===== config.mk =====
export PLATFORM = asap7
export DESIGN_NAME = vid_frame_seq_flat
export DESIGN_NICKNAME = d
export VERILOG_FILES = /design/src/rtl/vfs_pkg.sv /design/src/rtl/vid_frame_seq_if.sv /design/src/rtl/vfs_timing_cnt.sv /design/src/rtl/vid_frame_seq.sv /design/src/flat_wrapper.sv
export SDC_FILE = /design/constraint.sdc
export NUM_CORES = 1
export LEC_CHECK = 0
export BUFFER_PORTS_ARGS = -buffer_cell BUFx2_ASAP7_75t_R
export CAP_MARGIN = 20
export CORE_MARGIN = 1
export CORE_UTILIZATION = 35
export CORNER = TC
export DETAILED_ROUTE_END_ITERATION = 16
export SYNTH_ARGS = -nofsm -noshare
export SYNTH_HDL_FRONTEND = slang
export SYNTH_SLANG_ARGS = --single-unit

===== constraint.sdc =====
# times in ps, capacitances in fF
create_clock -name clk -period 445 [get_ports clk]
set_clock_uncertainty 10 [all_clocks]
set_input_delay 0 -clock clk [delete_from_list [all_inputs] [get_ports clk]]
set_output_delay 0 -clock clk [all_outputs]
set_load 1 [all_outputs]

===== src/rtl/vfs_pkg.sv =====
`default_nettype none
// +----------------------------------------------------------------------------+
// | vfs_pkg : shared state encoding, default timing and width helper           |
// | Revision: 1.0                                                              |
// +----------------------------------------------------------------------------+
package vfs_pkg;

    typedef enum logic [1:0] {
        ST_IDLE   = 2'd0,
        ST_VBLANK = 2'd1,
        ST_ACTIVE = 2'd2,
        ST_DONE   = 2'd3
    } vfs_state_t;

    localparam int c_h_act_def   = 64;
    localparam int c_h_blank_def = 16;
    localparam int c_v_act_def   = 48;
    localparam int c_v_blank_def = 4;
    localparam int c_dw_def      = 12;

    // Bits needed to count 0..n-1, never less than one.
    function automatic int cnt_w(input int n);
        return (n <= 2) ? 1 : $clog2(n);
    endfunction

endpackage
`default_nettype wire


===== src/rtl/vid_frame_seq_if.sv =====
`default_nettype none
// +----------------------------------------------------------------------------+
// | vid_frame_seq_if : pixel source fetch and downstream sink signals          |
// | Revision: 1.0                                                              |
// +----------------------------------------------------------------------------+
interface vid_frame_seq_if
    import vfs_pkg::*;
#(
    parameter int DW = c_dw_def
);
    logic          pix_req;
    logic          pix_vld;
    logic [DW-1:0] pix_data;
    logic          outV;
    logic          outH;
    logic [DW-1:0] outDATA;

    modport master (output pix_req, outV, outH, outDATA, input pix_vld, pix_data);
    modport slave  (input pix_req, outV, outH, outDATA, output pix_vld, pix_data);
endinterface
`default_nettype wire


===== src/rtl/vfs_timing_cnt.sv =====
`default_nettype none
// +----------------------------------------------------------------------------+
// | vfs_timing_cnt : h/v raster counters with line-end and frame-end strobes   |
// | Revision: 1.0                                                              |
// +----------------------------------------------------------------------------+
module vfs_timing_cnt
    import vfs_pkg::*;
#(
    parameter int H_ACT   = c_h_act_def,
    parameter int H_BLANK = c_h_blank_def,
    parameter int V_ACT   = c_v_act_def,
    parameter int V_BLANK = c_v_blank_def,
    parameter int HW      = cnt_w(H_ACT + H_BLANK),
    parameter int VW      = cnt_w(V_BLANK + V_ACT)
)(
    input  logic          clk,
    input  logic          rst,
    input  logic          en,
    output logic [HW-1:0] h,
    output logic [VW-1:0] v,
    output logic          line_end,
    output logic          frame_end
);
    logic [HW-1:0] r_h;
    logic [VW-1:0] r_v;

    // v counts every line of the frame, blank lines first.
    assign line_end  = (r_h == HW'(H_ACT + H_BLANK - 1));
    assign frame_end = line_end && (r_v == VW'(V_BLANK + V_ACT - 1));

    always_ff @(posedge clk) begin
        if (rst || !en) begin
            r_h <= '0;
            r_v <= '0;
        end else if (line_end) begin
            r_h <= '0;
            r_v <= frame_end ? '0 : r_v + VW'(1);
        end else begin
            r_h <= r_h + HW'(1);
        end
    end

    assign h = r_h;
    assign v = r_v;
endmodule
`default_nettype wire


===== src/rtl/vid_frame_seq.sv =====
`default_nettype none
// +----------------------------------------------------------------------------+
// | vid_frame_seq : emits N frames of blank/active raster timing, fetching     |
// | pixels from a source. Optional test pattern: define VFS_TESTPAT_EN.        |
// | Revision: 1.0                                                              |
// +----------------------------------------------------------------------------+
module vid_frame_seq
    import vfs_pkg::*;
#(
    parameter int H_ACT   = c_h_act_def,
    parameter int H_BLANK = c_h_blank_def,
    parameter int V_ACT   = c_v_act_def,
    parameter int V_BLANK = c_v_blank_def,
    parameter int DW      = c_dw_def
)(
    input  logic                   clk,
    input  logic                   rst,
    input  logic                   start,
    input  logic [7:0]             num_frames,
`ifdef VFS_TESTPAT_EN
    input  logic                   test_pat,
`endif
    vid_frame_seq_if.master        vid,
    output logic                   busy,
    output logic                   done,
    output logic [7:0]             frame_idx,
    output logic                   underflow
);
    localparam int HW = cnt_w(H_ACT + H_BLANK);
    localparam int VW = cnt_w(V_BLANK + V_ACT);

    vfs_state_t    r_state, w_state_nxt;
    logic [7:0]    r_num, r_frame_idx;
    logic          r_uf, r_done, r_outv, r_outh;
    logic [DW-1:0] r_outd;
    logic [HW-1:0] w_h;
    logic [VW-1:0] w_v;
    logic          w_line_end, w_frame_end, w_run, w_pix_slot, w_last_frame, w_accept;
    logic          w_tp_on;
    logic [DW-1:0] w_tp_pix;

    assign w_run        = (r_state == ST_VBLANK) || (r_state == ST_ACTIVE);
    assign w_accept     = (r_state == ST_IDLE) && start;
    assign w_last_frame = ({1'b0, r_frame_idx} + 9'd1) >= {1'b0, r_num};

    vfs_timing_cnt #(
        .H_ACT(H_ACT), .H_BLANK(H_BLANK), .V_ACT(V_ACT), .V_BLANK(V_BLANK), .HW(HW), .VW(VW)
    ) u_cnt (
        .clk(clk), .rst(rst), .en(w_run),
        .h(w_h), .v(w_v), .line_end(w_line_end), .frame_end(w_frame_end)
    );

    always_ff @(posedge clk) begin
        if (rst) r_state <= ST_IDLE;
        else     r_state <= w_state_nxt;
    end

    always_comb begin
        w_state_nxt = r_state;
        w_pix_slot  = 1'b0;
        case (r_state)
            ST_IDLE:   if (start) w_state_nxt = (num_frames == 8'd0) ? ST_DONE : ST_VBLANK;
            ST_VBLANK: if (w_line_end && (w_v == VW'(V_BLANK - 1))) w_state_nxt = ST_ACTIVE;
            ST_ACTIVE: begin
                w_pix_slot = (w_h < HW'(H_ACT));
                if (w_frame_end) w_state_nxt = w_last_frame ? ST_DONE : ST_VBLANK;
            end
            ST_DONE:   w_state_nxt = ST_IDLE;
            default:   w_state_nxt = ST_IDLE;
        endcase
    end

`ifdef VFS_TESTPAT_EN
    logic          r_tp;
    logic [VW-1:0] w_act_line;

    always_ff @(posedge clk) begin
        if (rst)           r_tp <= 1'b0;
        else if (w_accept) r_tp <= test_pat;
    end

    // Pattern carries the pixel column and the active-line index.
    assign w_act_line = w_v - VW'(V_BLANK);
    assign w_tp_pix   = DW'({(DW/2)'(w_h), (DW/2)'(w_act_line)});
    assign w_tp_on    = r_tp;
`else
    assign w_tp_pix   = '0;
    assign w_tp_on    = 1'b0;
`endif

    assign vid.pix_req = w_pix_slot && !w_tp_on;

    always_ff @(posedge clk) begin
        if (rst) begin
            r_outv <= 1'b0;
            r_outh <= 1'b0;
            r_outd <= '0;
        end else begin
            r_outv <= (r_state == ST_ACTIVE);
            r_outh <= w_pix_slot;
            if (w_pix_slot)
                r_outd <= w_tp_on ? w_tp_pix : (vid.pix_vld ? vid.pix_data : '0);
        end
    end

    always_ff @(posedge clk) begin
        if (rst) begin
            r_num       <= 8'd0;
            r_frame_idx <= 8'd0;
            r_uf        <= 1'b0;
            r_done      <= 1'b0;
        end else begin
            r_done <= (r_state == ST_DONE);
            if (w_accept) begin
                r_num       <= num_frames;
                r_frame_idx <= 8'd0;
                r_uf        <= 1'b0;
            end else begin
                if ((r_state == ST_ACTIVE) && w_frame_end) r_frame_idx <= r_frame_idx + 8'd1;
                // A missing pixel is flagged but the raster keeps running.
                if (vid.pix_req && !vid.pix_vld) r_uf <= 1'b1;
            end
        end
    end

    assign vid.outV    = r_outv;
    assign vid.outH    = r_outh;
    assign vid.outDATA = r_outd;
    assign busy        = w_run;
    assign done        = r_done;
    assign frame_idx   = r_frame_idx;
    assign underflow   = r_uf;
endmodule
`default_nettype wire


===== src/flat_wrapper.sv =====
// flat-port wrapper written by rule: the top's interface ports become plain ports
module vid_frame_seq_flat import vfs_pkg::*;
#(
    parameter int H_ACT   = c_h_act_def,
    parameter int H_BLANK = c_h_blank_def,
    parameter int V_ACT   = c_v_act_def,
    parameter int V_BLANK = c_v_blank_def,
    parameter int DW      = c_dw_def
)
  (clk, rst, start, num_frames, busy, done, frame_idx, underflow, vid_pix_req, vid_outV, vid_outH, vid_outDATA, vid_pix_vld, vid_pix_data);
  vid_frame_seq_if #(.DW(DW)) vid_i ();
  input  logic clk;
  input  logic rst;
  input  logic start;
  input  logic [7:0] num_frames;
  output logic busy;
  output logic done;
  output logic [7:0] frame_idx;
  output logic underflow;
  output wire logic [$bits(vid_i.pix_req)-1:0] vid_pix_req;
  output wire logic [$bits(vid_i.outV)-1:0] vid_outV;
  output wire logic [$bits(vid_i.outH)-1:0] vid_outH;
  output wire logic [$bits(vid_i.outDATA)-1:0] vid_outDATA;
  input wire logic [$bits(vid_i.pix_vld)-1:0] vid_pix_vld;
  input wire logic [$bits(vid_i.pix_data)-1:0] vid_pix_data;
  assign vid_pix_req = vid_i.pix_req;
  assign vid_outV = vid_i.outV;
  assign vid_outH = vid_i.outH;
  assign vid_outDATA = vid_i.outDATA;
  assign vid_i.pix_vld = vid_pix_vld;
  assign vid_i.pix_data = vid_pix_data;
  vid_frame_seq #(.H_ACT(H_ACT), .H_BLANK(H_BLANK), .V_ACT(V_ACT), .V_BLANK(V_BLANK), .DW(DW)) u_core (.clk(clk), .rst(rst), .start(start), .num_frames(num_frames), .vid(vid_i), .busy(busy), .done(done), .frame_idx(frame_idx), .underflow(underflow));
endmodule

==> metrics.json, run 1 <==
{
  "grt_pass1_vias": {"value": 2584},
  "post_cts_resized": {"value": 0},
  "dp_hpwl": {"value": 440.4, "unit": "um"},
  "cts-htree-levels": {"value": 2},
  "power.clock.fraction": {"value": 32.0, "unit": "%"},
  "worst_skew_pair.late_latency": {"value": 58, "unit": "ps"},
  "design.portCount": {"value": 50},
  "cts_sinks": {"value": 47},
  "place_worst_setup_slack": {"value": 92.70, "unit": "ps"},
  "intPower": {"value": 0.1943, "unit": "mW"},
  "clkSlewWorstSetupHoldPaths": {"value": 50, "unit": "ps"},
  "power-per-cell-area": {"value": 5786, "unit": "nW/um^2"},
  "syn2layout_area_growth": {"value": 31.38, "unit": "%"},
  "synth-main-ff-cell": {"value": "DFFHQNx1"},
  "grt_remaining_overflow": {"value": 0},
  "finalWeightedCongestion": {"value": 0.5112},
  "end_kind": {"value": "flip-flop"},
  "die_h": {"value": 11.84, "unit": "um"},
  "antenna-diode-count": {"value": 0},
  "setup_repair_after_global_routing_missed_its_margin": {"value": "false"},
  "synth.most_common_cell": {"value": "DFFHQNx1"},
  "largest_net_degree_at_the_start_of_global_routing": {"value": 18},
  "final-hold-violation-count": {"value": 0},
  "finalHoldWorstSlack": {"value": 4.051, "unit": "ps"},
  "report.final.setup_viol": {"value": 0},
  "detail_route.wirelength": {"value": 650, "unit": "um"},
  "drt-vias-per-instance": {"value": 5.906},
  "critPathKind": {"value": "reg2reg"},
  "initial_utilization": {"value": 35.65, "unit": "%"},
  "dr.first_iter.drc_count": {"value": 87},
  "ir_worst_vdd": {"value": 1672, "unit": "uV"},
  "multiInputGateArea": {"value": 17.48, "unit": "um^2"},
  "setup_tns_final": {"value": 0, "unit": "ps"},
  "count_of_antenna_violating_nets_left_after_detailed_routing": {"value": 0},
  "maxCapViolations": {"value": 0},
  "worstMarginPinSlew": {"value": 146.8, "unit": "ps"},
  "mappedNetlistNets": {"value": 285},
  "p_comb_share": {"value": 16.1, "unit": "%"},
  "synthDominantAreaCellType": {"value": "DFFHQNx1"},
  "ys_seq_elements": {"value": 47},
  "drcViolationCount": {"value": 0},
  "power_switching_share": {"value": 24.52, "unit": "%"},
  "synth_top_area_share": {"value": 40.46, "unit": "%"},
  "port-buffer-count": {"value": 49},
  "period_minus_slack": {"value": 356.6, "unit": "ps"},
  "tritoncts": {"value": "done"},
  "arrival": {"value": 393, "unit": "ps"},
  "via_count": {"value": 2634},
  "worst_ep_required_time": {"value": 482, "unit": "ps"},
  "nFillCells": {"value": 490},
  "seqPwrFrac": {"value": 52.0, "unit": "%"},
  "drive_gt1_share": {"value": 53.74, "unit": "%"},
  "cp_launch_type": {"value": "flip-flop"},
  "synth_cells": {"value": 261},
  "fp.dieW": {"value": 11.84, "unit": "um"},
  "worst_slew_margin_rel": {"value": 54.12, "unit": "%"},
  "worst-r2r-cell-count": {"value": 5},
  "switching_power": {"value": 0.06313, "unit": "mW"},
  "cts-buffers-inserted": {"value": 5},
  "timing.fmax": {"value": 2.804, "unit": "GHz"},
  "min_delay_path_depth": {"value": 5},
  "worstHoldPathType": {"value": "in2reg"},
  "ys_seq_area_share": {"value": 40.46, "unit": "%"},
  "critical_path_peak_fanout": {"value": 11},
  "core_area": {"value": 95.00, "unit": "um^2"},
  "die_area": {"value": 140.1, "unit": "um^2"},
  "cts_buffer_depth": {"value": 2},
  "power_leakage": {"value": 42.93, "unit": "nW"},
  "synth_warnings": {"value": 1},
  "slew_viol_final": {"value": 0},
  "cell_count_after_placement": {"value": 370},
  "synth_area_per_cell": {"value": 0.1298, "unit": "um^2"},
  "layoutNonFillerInstCount": {"value": 446},
  "netlist-cell-type-count": {"value": 31},
  "cts_root_buffer": {"value": "BUFx2"},
  "grt_pass1_wl": {"value": 1083, "unit": "um"},
  "grt.total_usage": {"value": 5.836, "unit": "%"},
  "nNetsFinal": {"value": 397},
  "routed_wire_length_per_instance": {"value": 1.457, "unit": "um"},
  "setup_ws": {"value": 88.40, "unit": "ps"},
  "async_reset_ff_share": {"value": 0, "unit": "%"},
  "drt_pre_antenna_iters": {"value": 3},
  "top_post_synthesis_cells_by_count": {"value": "DFFHQNx1 (47), INVx1 (38), OA211x2 (23)"},
  "final_core_util": {"value": 46.84, "unit": "%"},
  "result_of_the_run": {"value": "completed"},
  "syn_area": {"value": 33.87, "unit": "um^2"},
  "seqCellArea": {"value": 13.71, "unit": "um^2"},
  "row_count": {"value": 36},
  "synth.top_cells.by_area": {"value": "DFFHQNx1 (40%), OA211x2 (7.9%), INVx1 (4.9%)"},
  "fin_crit_sh": {"value": 80.13, "unit": "%"}
}
## cell families after synthesis
group	share of synthesized area (%)
fa+ha+maj	0.3874
simple gates	24.84
buf+inv	7.921
flops	40.46
xor+xnor	5.338
compound gates	21.05
## per-layer routing
metal  up-vias  GRT usage (%)  routed length, um
M5           0          1.928                 32
M3          91          12.36                320
M1        1112              -                  -
M6           0              0                  0
M4          38          1.832                 40
M2        1393          12.23                257
M7           -              0                  0
## cells in the final DEF, fill, tap and decap left out, types with 2 or more instances in the layout
| cell | n |
|---|---|
| OR5x1 | 4 |
| OR4x1 | 7 |
| BUFx2 | 122 |
| INVx1 | 38 |
| AND3x1 | 17 |
| AO21x1 | 9 |
| XNOR2x1 | 3 |
| NAND2x1 | 16 |
| OAI21x1 | 8 |
| XNOR2x2 | 4 |
| DFFHQNx1 | 47 |
| OA21x2 | 10 |
| XOR2x2 | 4 |
| AO221x1 | 2 |
| AND2x2 | 12 |
| AND3x2 | 3 |
| OR3x1 | 16 |
| OA31x2 | 2 |
| OA211x2 | 23 |
| OR2x2 | 14 |
## what timing repair did
action | CTS | global route
endpoints found under the setup margin | 0 | 0
setup buffers | 0 | 0
hold buffers | 68 | 0
endpoints found under the hold margin | 26 | 0
## per-stage QoR
step	instance area, um^2	power (mW)
3_3_place_gp	38.52	0.1707
2_1_floorplan	33.87	0.1635
6_report	44.50	0.2575
5_1_grt	44.50	0.2650
4_1_cts	44.50	0.2585
3_5_place_dp	38.52	0.1708
## power groups by stage
| stage | combinational, mW | sequential (mW) | clock, mW |
|---|---|---|---|
| floorplan | 0.0249 | 0.139 | 0 |
| global placement | 0.0311 | 0.140 | 0 |
| detailed placement | 0.0312 | 0.140 | 0 |
| CTS | 0.0413 | 0.134 | 0.0834 |
| global route | 0.0438 | 0.134 | 0.0871 |
| finish | 0.0414 | 0.134 | 0.0823 |
## sequential cells by signal, indices dropped and copies added, names as in the netlist
name,flops
u_core.frame_idx,8
u_core.u_cnt.v,6
u_core.r_state,2
u_core.r_num,8
u_core.vid.outDATA,12
u_core.underflow,1
u_core.vid.outH,1
u_core.u_cnt.h,7
u_core.done,1
u_core.vid.outV,1
## final cells by class
cell class	count	area share, %
Sequential cell	47	30.80
Multi-Input combinational cell	164	39.29
Tap cell	72	4.718
Clock inverter	1	0.2294
Timing Repair Buffer	117	19.17
Inverter	38	3.735
Clock buffer	7	2.064
## worst paths after layout
path | startpoint | endpoint | slack (ps)
setup / recovery | u_core.u_cnt.h[0] | u_core.frame_idx[5] | 88
hold / removal | vid_pix_data[10] | u_core.vid.outDATA[10] | 4
setup reg to reg | u_core.u_cnt.h[0] | u_core.frame_idx[5] | 88
hold reg to reg | u_core.u_cnt.h[3] | u_core.u_cnt.h[3] | 54
## critical path, stage by stage, from the launching register on
cell and delay [ps]:
DFFHQNx1 75, OR4x2 62, OR5x1 80, OR3x1 66, OAI21x1 21, AND3x2 29
Note: power is estimated with default switching activity, not from simulation.
==> run 2: changes to the inputs <==
clock period = 375 ps   (was 445 ps; I/O delays follow)
==> metrics.json, run 2 (synthesis results as in run 1) <==
{
  "nNetsFinal": {"value": 401, "change": "+1.0%"},
  "port-buffer-count": {"value": 49, "change": "unchanged"},
  "finalWeightedCongestion": {"value": 0.5110, "change": "about the same"},
  "dp_hpwl": {"value": 454.8, "unit": "um", "change": "+3.3%"},
  "largest_net_degree_at_the_start_of_global_routing": {"value": 18, "change": "unchanged"},
  "count_of_antenna_violating_nets_left_after_detailed_routing": {"value": 0, "change": "unchanged"},
  "cts_sinks": {"value": 47, "change": "unchanged"},
  "cp_launch_type": {"value": "flip-flop"},
  "cts_root_buffer": {"value": "BUFx2"},
  "worst_r2r_endpoint": {"value": "u_core.r_state[1]"},
  "result_of_the_run": {"value": "completed"},
  "slew_viol_final": {"value": 0, "change": "unchanged"},
  "busiest_grt_layer": {"value": "M2"},
  "setup_repair_after_global_routing_missed_its_margin": {"value": "false"},
  "maxCapViolations": {"value": 0, "change": "unchanged"},
  "worstHoldStart": {"value": "vid_pix_data[5]"},
  "most-common-layout-cells": {"value": "BUFx2 (123), DFFHQNx1 (47), INVx1 (38)"},
  "clkSlewWorstSetupHoldPaths": {"value": 46, "unit": "ps", "change": "-4 ps"},
  "fp.dieW": {"value": 11.84, "unit": "um", "change": "unchanged"},
  "critical_path_peak_fanout": {"value": 11, "change": "unchanged"},
  "die_area": {"value": 140.1, "unit": "um^2", "change": "unchanged"},
  "end_kind": {"value": "flip-flop"},
  "grt.total_usage": {"value": 5.834, "unit": "%", "change": "about the same"},
  "dr.first_iter.drc_count": {"value": 101, "change": "+16%"},
  "fin_crit_sh": {"value": 95.41, "unit": "%", "change": "+15 points"},
  "crit_start": {"value": "u_core.u_cnt.h[0]"},
  "design.portCount": {"value": 50, "change": "unchanged"},
  "worst_skew_pair.late_latency": {"value": 58, "unit": "ps", "change": "about the same"},
  "grt_pass1_vias": {"value": 2628, "change": "+1.7%"},
  "via_count": {"value": 2623, "change": "-0.42%"},
  "grt_remaining_overflow": {"value": 0, "change": "unchanged"},
  "report.final.setup_viol": {"value": 0, "change": "unchanged"},
  "critPathKind": {"value": "reg2reg"},
  "drt_pre_antenna_iters": {"value": 3, "change": "unchanged"},
  "final-hold-violation-count": {"value": 0, "change": "unchanged"},
  "grt_pass1_wl": {"value": 1090, "unit": "um", "change": "+0.65%"},
  "design_area": {"value": 44.48, "unit": "um^2", "change": "about the same"},
  "antenna-diode-count": {"value": 0, "change": "unchanged"},
  "cts-buffers-inserted": {"value": 5, "change": "unchanged"},
  "routed_wire_length_per_instance": {"value": 1.407, "unit": "um", "change": "-3.5%"},
  "endpoint": {"value": "u_core.r_state[1]"},
  "row_count": {"value": 36, "change": "unchanged"},
  "setup_tns_final": {"value": 0, "unit": "ps", "change": "unchanged"},
  "tritoncts": {"value": "done"},
  "power-per-cell-area": {"value": 6296, "unit": "nW/um^2", "change": "+8.8%"},
  "r2r_setup_slack": {"value": 17, "unit": "ps", "change": "-71 ps"},
  "power_leakage": {"value": 42.83, "unit": "nW", "change": "-0.23%"},
  "syn2layout_area_growth": {"value": 31.34, "unit": "%", "change": "about the same"},
  "worst_slew_margin_rel": {"value": 68.68, "unit": "%", "change": "+15 points"},
  "drive_gt1_share": {"value": 54.23, "unit": "%", "change": "+0.49 points"},
  "m4_usage": {"value": 1.832, "unit": "%", "change": "unchanged"},
  "worstMarginPinSlew": {"value": 100.2, "unit": "ps", "change": "-46.58 ps"},
  "period_minus_slack": {"value": 357.8, "unit": "ps", "change": "+1.186 ps"},
  "worst-r2r-cell-count": {"value": 7, "change": "+2"},
  "layout_commonest_cell": {"value": "BUFx2"},
  "nFillCells": {"value": 495, "change": "+1.0%"},
  "detail_route.wirelength": {"value": 633, "unit": "um", "change": "-2.6%"},
  "worstHoldPathType": {"value": "in2reg"},
  "critical_path.reg2reg.startpoint": {"value": "u_core.u_cnt.h[0]"},
  "cts-htree-levels": {"value": 2, "change": "unchanged"},
  "drcViolationCount": {"value": 0, "change": "unchanged"},
  "dpl-instance-area": {"value": 38.78, "unit": "um^2", "change": "+0.68%"},
  "gr-usage-m2": {"value": 12.99, "unit": "%", "change": "+0.76 points"},
  "drt-vias-per-instance": {"value": 5.829, "change": "-1.3%"},
  "grt_use_m3": {"value": 11.54, "unit": "%", "change": "-0.82 points"},
  "cts_buffer_depth": {"value": 2, "change": "unchanged"},
  "timing.fmax": {"value": 2.795, "unit": "GHz", "change": "-0.33%"},
  "arrival": {"value": 395, "unit": "ps", "change": "about the same"},
  "worst_ep_required_time": {"value": 412, "unit": "ps", "change": "-70 ps"},
  "initial_utilization": {"value": 35.65, "unit": "%", "change": "unchanged"},
  "die_h": {"value": 11.84, "unit": "um", "change": "unchanged"},
  "ir_worst_vdd": {"value": 1693, "unit": "uV", "change": "+1.3%"},
  "flip_flop_count_of_the_largest_register_all_copies_and_words_added": {"value": 12, "change": "unchanged"},
  "core_area": {"value": 95.00, "unit": "um^2", "change": "unchanged"}
}
## run 2: changes by cell type in the layout (fill, tap and decap cells not counted)
cell,previous run,this run
INVx3,0,1
BUFx24,1,0
BUFx3,0,3
BUFx2,122,123
INVx5,1,0
INVx6,0,1
## run 2: critical path: stages, from the launching register on
cell,delay [ps]
DFFHQNx1,75
OR4x2,62
OR5x1,80
OA31x2,37
OR2x2,26
AO31x2,21
AOI211x1,13
BUFx2,20
## run 2: metrics by stage
stage	std cells	util [%]	hold WS, ps	setup slack [ps]	total power [mW]
6_report	450	46.82	6.101	17.22	0.2801
5_1_grt	450	46.82	3.152	4.690	0.2896
4_1_cts	448	46.67	0.1039	19.45	0.2818
3_5_place_dp	373	40.82	6.548	23.51	0.2032
3_3_place_gp	373	40.82	7.006	26.31	0.2031
2_1_floorplan	261	-	-14.31	46.00	0.1940
## run 2: final cells by class
type	count	area (um^2)	area share, %
repair buffers	121	8.865	19.93
clock inverters	2	0.1895	0.4261
clock buffers	6	0.4811	1.082
inverters	38	1.662	3.736
multi-input cells	164	17.48	39.30
flip-flops and latches	47	13.71	30.81
well taps	72	2.100	4.720
## run 2: worst min path at each step
stage,end,cells past startpoint
floorplan,u_core.r_state[1],1
global placement,u_core.r_state[1],2
detailed placement,u_core.r_state[1],2
CTS,u_core.underflow,6
global route,u_core.vid.outDATA[8],5
finish,u_core.vid.outDATA[5],5
## run 2: routing by layer
layer  wire [um]  vias up
M1             -     1119
M2           258     1371
M3           299       89
M4            38       44
M5            36        0
M6             0        0
M7             0        -
## run 2: repair_timing
action,4_1_cts,5_1_grt
setup buffers,0,0
hold buffers,67,2
hold endpoints to repair,26,2
endpoints found under the setup margin,0,0
gates resized for setup,0,0
## run 2: power by group
part	switching (mW)	internal, mW
registers	0.00485	0.154
logic	0.0189	0.0308
clock network	0.0500	0.0216
==> run 3: changes to the inputs <==
clock period = 400 ps   (was 375 ps; I/O delays follow)
==> metrics.json, run 3 (synthesis results as in run 1) <==
{
  "ir_worst_vdd": {"value": 2115, "unit": "uV", "change": "+25%"},
  "grt.total_usage": {"value": 5.870, "unit": "%", "change": "+0.037 points"},
  "most-common-layout-cells": {"value": "BUFx2 (123), DFFHQNx1 (47), INVx1 (38)"},
  "grt_pass1_wl": {"value": 1077, "unit": "um", "change": "-1.2%"},
  "cell_count_after_placement": {"value": 372, "change": "-0.27%"},
  "row_count": {"value": 36, "change": "unchanged"},
  "layout_commonest_cell": {"value": "BUFx2"},
  "worst_skew_pair.late_latency": {"value": 58, "unit": "ps", "change": "about the same"},
  "drt-vias-per-instance": {"value": 5.871, "change": "+0.72%"},
  "via_count": {"value": 2636, "change": "+0.50%"},
  "finalWeightedCongestion": {"value": 0.5055, "change": "-1.1%"},
  "nFillCells": {"value": 506, "change": "+2.2%"},
  "power-per-cell-area": {"value": 6396, "unit": "nW/um^2", "change": "+1.6%"},
  "slew_viol_final": {"value": 0, "change": "unchanged"},
  "result_of_the_run": {"value": "completed"},
  "critical_path_peak_fanout": {"value": 11, "change": "unchanged"},
  "largest_net_degree_at_the_start_of_global_routing": {"value": 18, "change": "unchanged"},
  "layoutNonFillerInstCount": {"value": 449, "change": "-0.22%"},
  "setup_repair_after_global_routing_missed_its_margin": {"value": "false"},
  "period_minus_slack": {"value": 356.3, "unit": "ps", "change": "-1.448 ps"},
  "cts_root_buffer": {"value": "BUFx2"},
  "dp_hpwl": {"value": 452.1, "unit": "um", "change": "-0.59%"},
  "clkSlewWorstSetupHoldPaths": {"value": 47, "unit": "ps", "change": "about the same"},
  "grt_remaining_overflow": {"value": 0, "change": "unchanged"},
  "power_switching_share": {"value": 24.32, "unit": "%", "change": "-2.0 points"},
  "drcViolationCount": {"value": 0, "change": "unchanged"},
  "worstMarginPinSlew": {"value": 98.04, "unit": "ps", "change": "-2.202 ps"},
  "maxCapViolations": {"value": 0, "change": "unchanged"},
  "worstHoldPathType": {"value": "in2reg"},
  "drive_gt1_share": {"value": 54.11, "unit": "%", "change": "-0.12 points"},
  "timing.fmax": {"value": 2.806, "unit": "GHz", "change": "+0.41%"},
  "drt_pre_antenna_iters": {"value": 3, "change": "unchanged"},
  "report.final.setup_viol": {"value": 0, "change": "unchanged"},
  "cts_post_setup_buffers_inserted": {"value": 0, "change": "unchanged"},
  "die_h": {"value": 11.84, "unit": "um", "change": "unchanged"},
  "p_comb_share": {"value": 16.2, "unit": "%", "change": "-1.6 points"},
  "die_area": {"value": 140.1, "unit": "um^2", "change": "unchanged"},
  "dr.first_iter.drc_count": {"value": 56, "change": "-45%"},
  "fp.dieW": {"value": 11.84, "unit": "um", "change": "unchanged"},
  "worst_ep_required_time": {"value": 438, "unit": "ps", "change": "+27 ps"},
  "cts-htree-levels": {"value": 2, "change": "unchanged"},
  "detail_route.wirelength": {"value": 637, "unit": "um", "change": "+0.63%"},
  "design.portCount": {"value": 50, "change": "unchanged"},
  "seqPwrFrac": {"value": 52.0, "unit": "%", "change": "-4.6 points"},
  "cts_sinks": {"value": 47, "change": "unchanged"},
  "count_of_antenna_violating_nets_left_after_detailed_routing": {"value": 0, "change": "unchanged"},
  "tritoncts": {"value": "done"},
  "antenna-diode-count": {"value": 0, "change": "unchanged"},
  "port-buffer-count": {"value": 49, "change": "unchanged"},
  "intPower": {"value": 0.2165, "unit": "mW", "change": "+5.0%"},
  "worst_slew_margin_rel": {"value": 69.36, "unit": "%", "change": "+0.69 points"},
  "arrival": {"value": 395, "unit": "ps", "change": "about the same"},
  "core_area": {"value": 95.00, "unit": "um^2", "change": "unchanged"},
  "flip_flop_count_of_the_largest_register_all_copies_and_words_added": {"value": 12, "change": "unchanged"},
  "syn2layout_area_growth": {"value": 32.11, "unit": "%"},
  "critPathKind": {"value": "reg2reg"},
  "routed_wire_length_per_instance": {"value": 1.419, "unit": "um", "change": "+0.86%"},
  "cp_launch_type": {"value": "flip-flop"},
  "power_leakage": {"value": 43.31, "unit": "nW", "change": "+1.1%"},
  "final_core_util": {"value": 47.10, "unit": "%", "change": "+0.28 points"},
  "fin_crit_sh": {"value": 89.08, "unit": "%", "change": "-6.3 points"},
  "setup_tns_final": {"value": 0, "unit": "ps", "change": "unchanged"},
  "cts-buffers-inserted": {"value": 5, "change": "unchanged"},
  "final-hold-violation-count": {"value": 0, "change": "unchanged"},
  "switching_power": {"value": 0.06961, "unit": "mW", "change": "-5.7%"},
  "cts_buffer_depth": {"value": 2, "change": "unchanged"},
  "hold_buffer_count_at_cts": {"value": 69, "change": "+3.0%"},
  "power.clock.fraction": {"value": 31.8, "unit": "%", "change": "+6.2 points"},
  "end_kind": {"value": "flip-flop"},
  "initial_utilization": {"value": 35.65, "unit": "%", "change": "unchanged"},
  "post_cts_resized": {"value": 0, "change": "unchanged"},
  "grt_pass1_vias": {"value": 2577, "change": "-1.9%"},
  "nNetsFinal": {"value": 400, "change": "-0.25%"}
}
==> run 3: per-layer routing <==
metal	GRT usage [%]	wire, um	share of wire [%]
M4	2.094	45	7.1
M7	0	0	0
M6	0	0	0
M5	2.169	29	4.6
M3	11.67	306	48
M2	12.77	256	40
==> run 3: final cells by class <==
type / instances / area (um^2) / share of cell area (%)
clock inverters: 1 / 0.1021 / 0.2281
flip-flops and latches: 47 / 13.71 / 30.63
multi-input cells: 164 / 17.48 / 39.07
well taps: 72 / 2.100 / 4.692
inverters: 38 / 1.662 / 3.715
clock buffers: 7 / 0.9185 / 2.053
repair buffers: 120 / 8.777 / 19.62
==> run 3: power groups by stage <==
| stage | logic, mW | registers, mW | clock network (mW) |
|---|---|---|---|
| final | 0.0464 | 0.149 | 0.0910 |
| after global routing | 0.0489 | 0.149 | 0.0965 |
| after CTS | 0.0464 | 0.149 | 0.0928 |
| after detailed placement | 0.0350 | 0.155 | 0 |
| after global placement | 0.0350 | 0.155 | 0 |
| after floorplan | 0.0277 | 0.154 | 0 |
==> run 3: final timing paths <==
check | start | slack [ps] | to | cells past startpoint
min reg2reg | u_core.u_cnt.h[3] | 55 | u_core.u_cnt.h[3] | 2
max reg2reg | u_core.u_cnt.h[0] | 44 | u_core.r_state[1] | 7
max | u_core.u_cnt.h[0] | 44 | u_core.r_state[1] | 7
min | vid_pix_data[8] | 6 | u_core.vid.outDATA[8] | 5
==> run 3: per-stage QoR <==
step / hold slack [ps] / total power [mW] / worst slack [ps] / cell area [um^2]
2_1_floorplan: -14.31 / 0.1819 / 71.00 / 33.87
5_1_grt: 0.8502 / 0.2947 / 31.50 / 44.75
3_3_place_gp: 7.107 / 0.1903 / 50.92 / 38.70
3_5_place_dp: 7.169 / 0.1903 / 47.30 / 38.70
4_1_cts: 2.793 / 0.2880 / 42.60 / 44.75
6_report: 5.664 / 0.2862 / 43.66 / 44.75
==> run 3: worst max-delay path, cell delays in order (launching register included) <==
cell and delay [ps]:
DFFHQNx1 75, OR4x2 62, OR5x1 80, OA31x2 37, OR2x2 26, AO31x2 21
AOI211x1 13, BUFx2 20
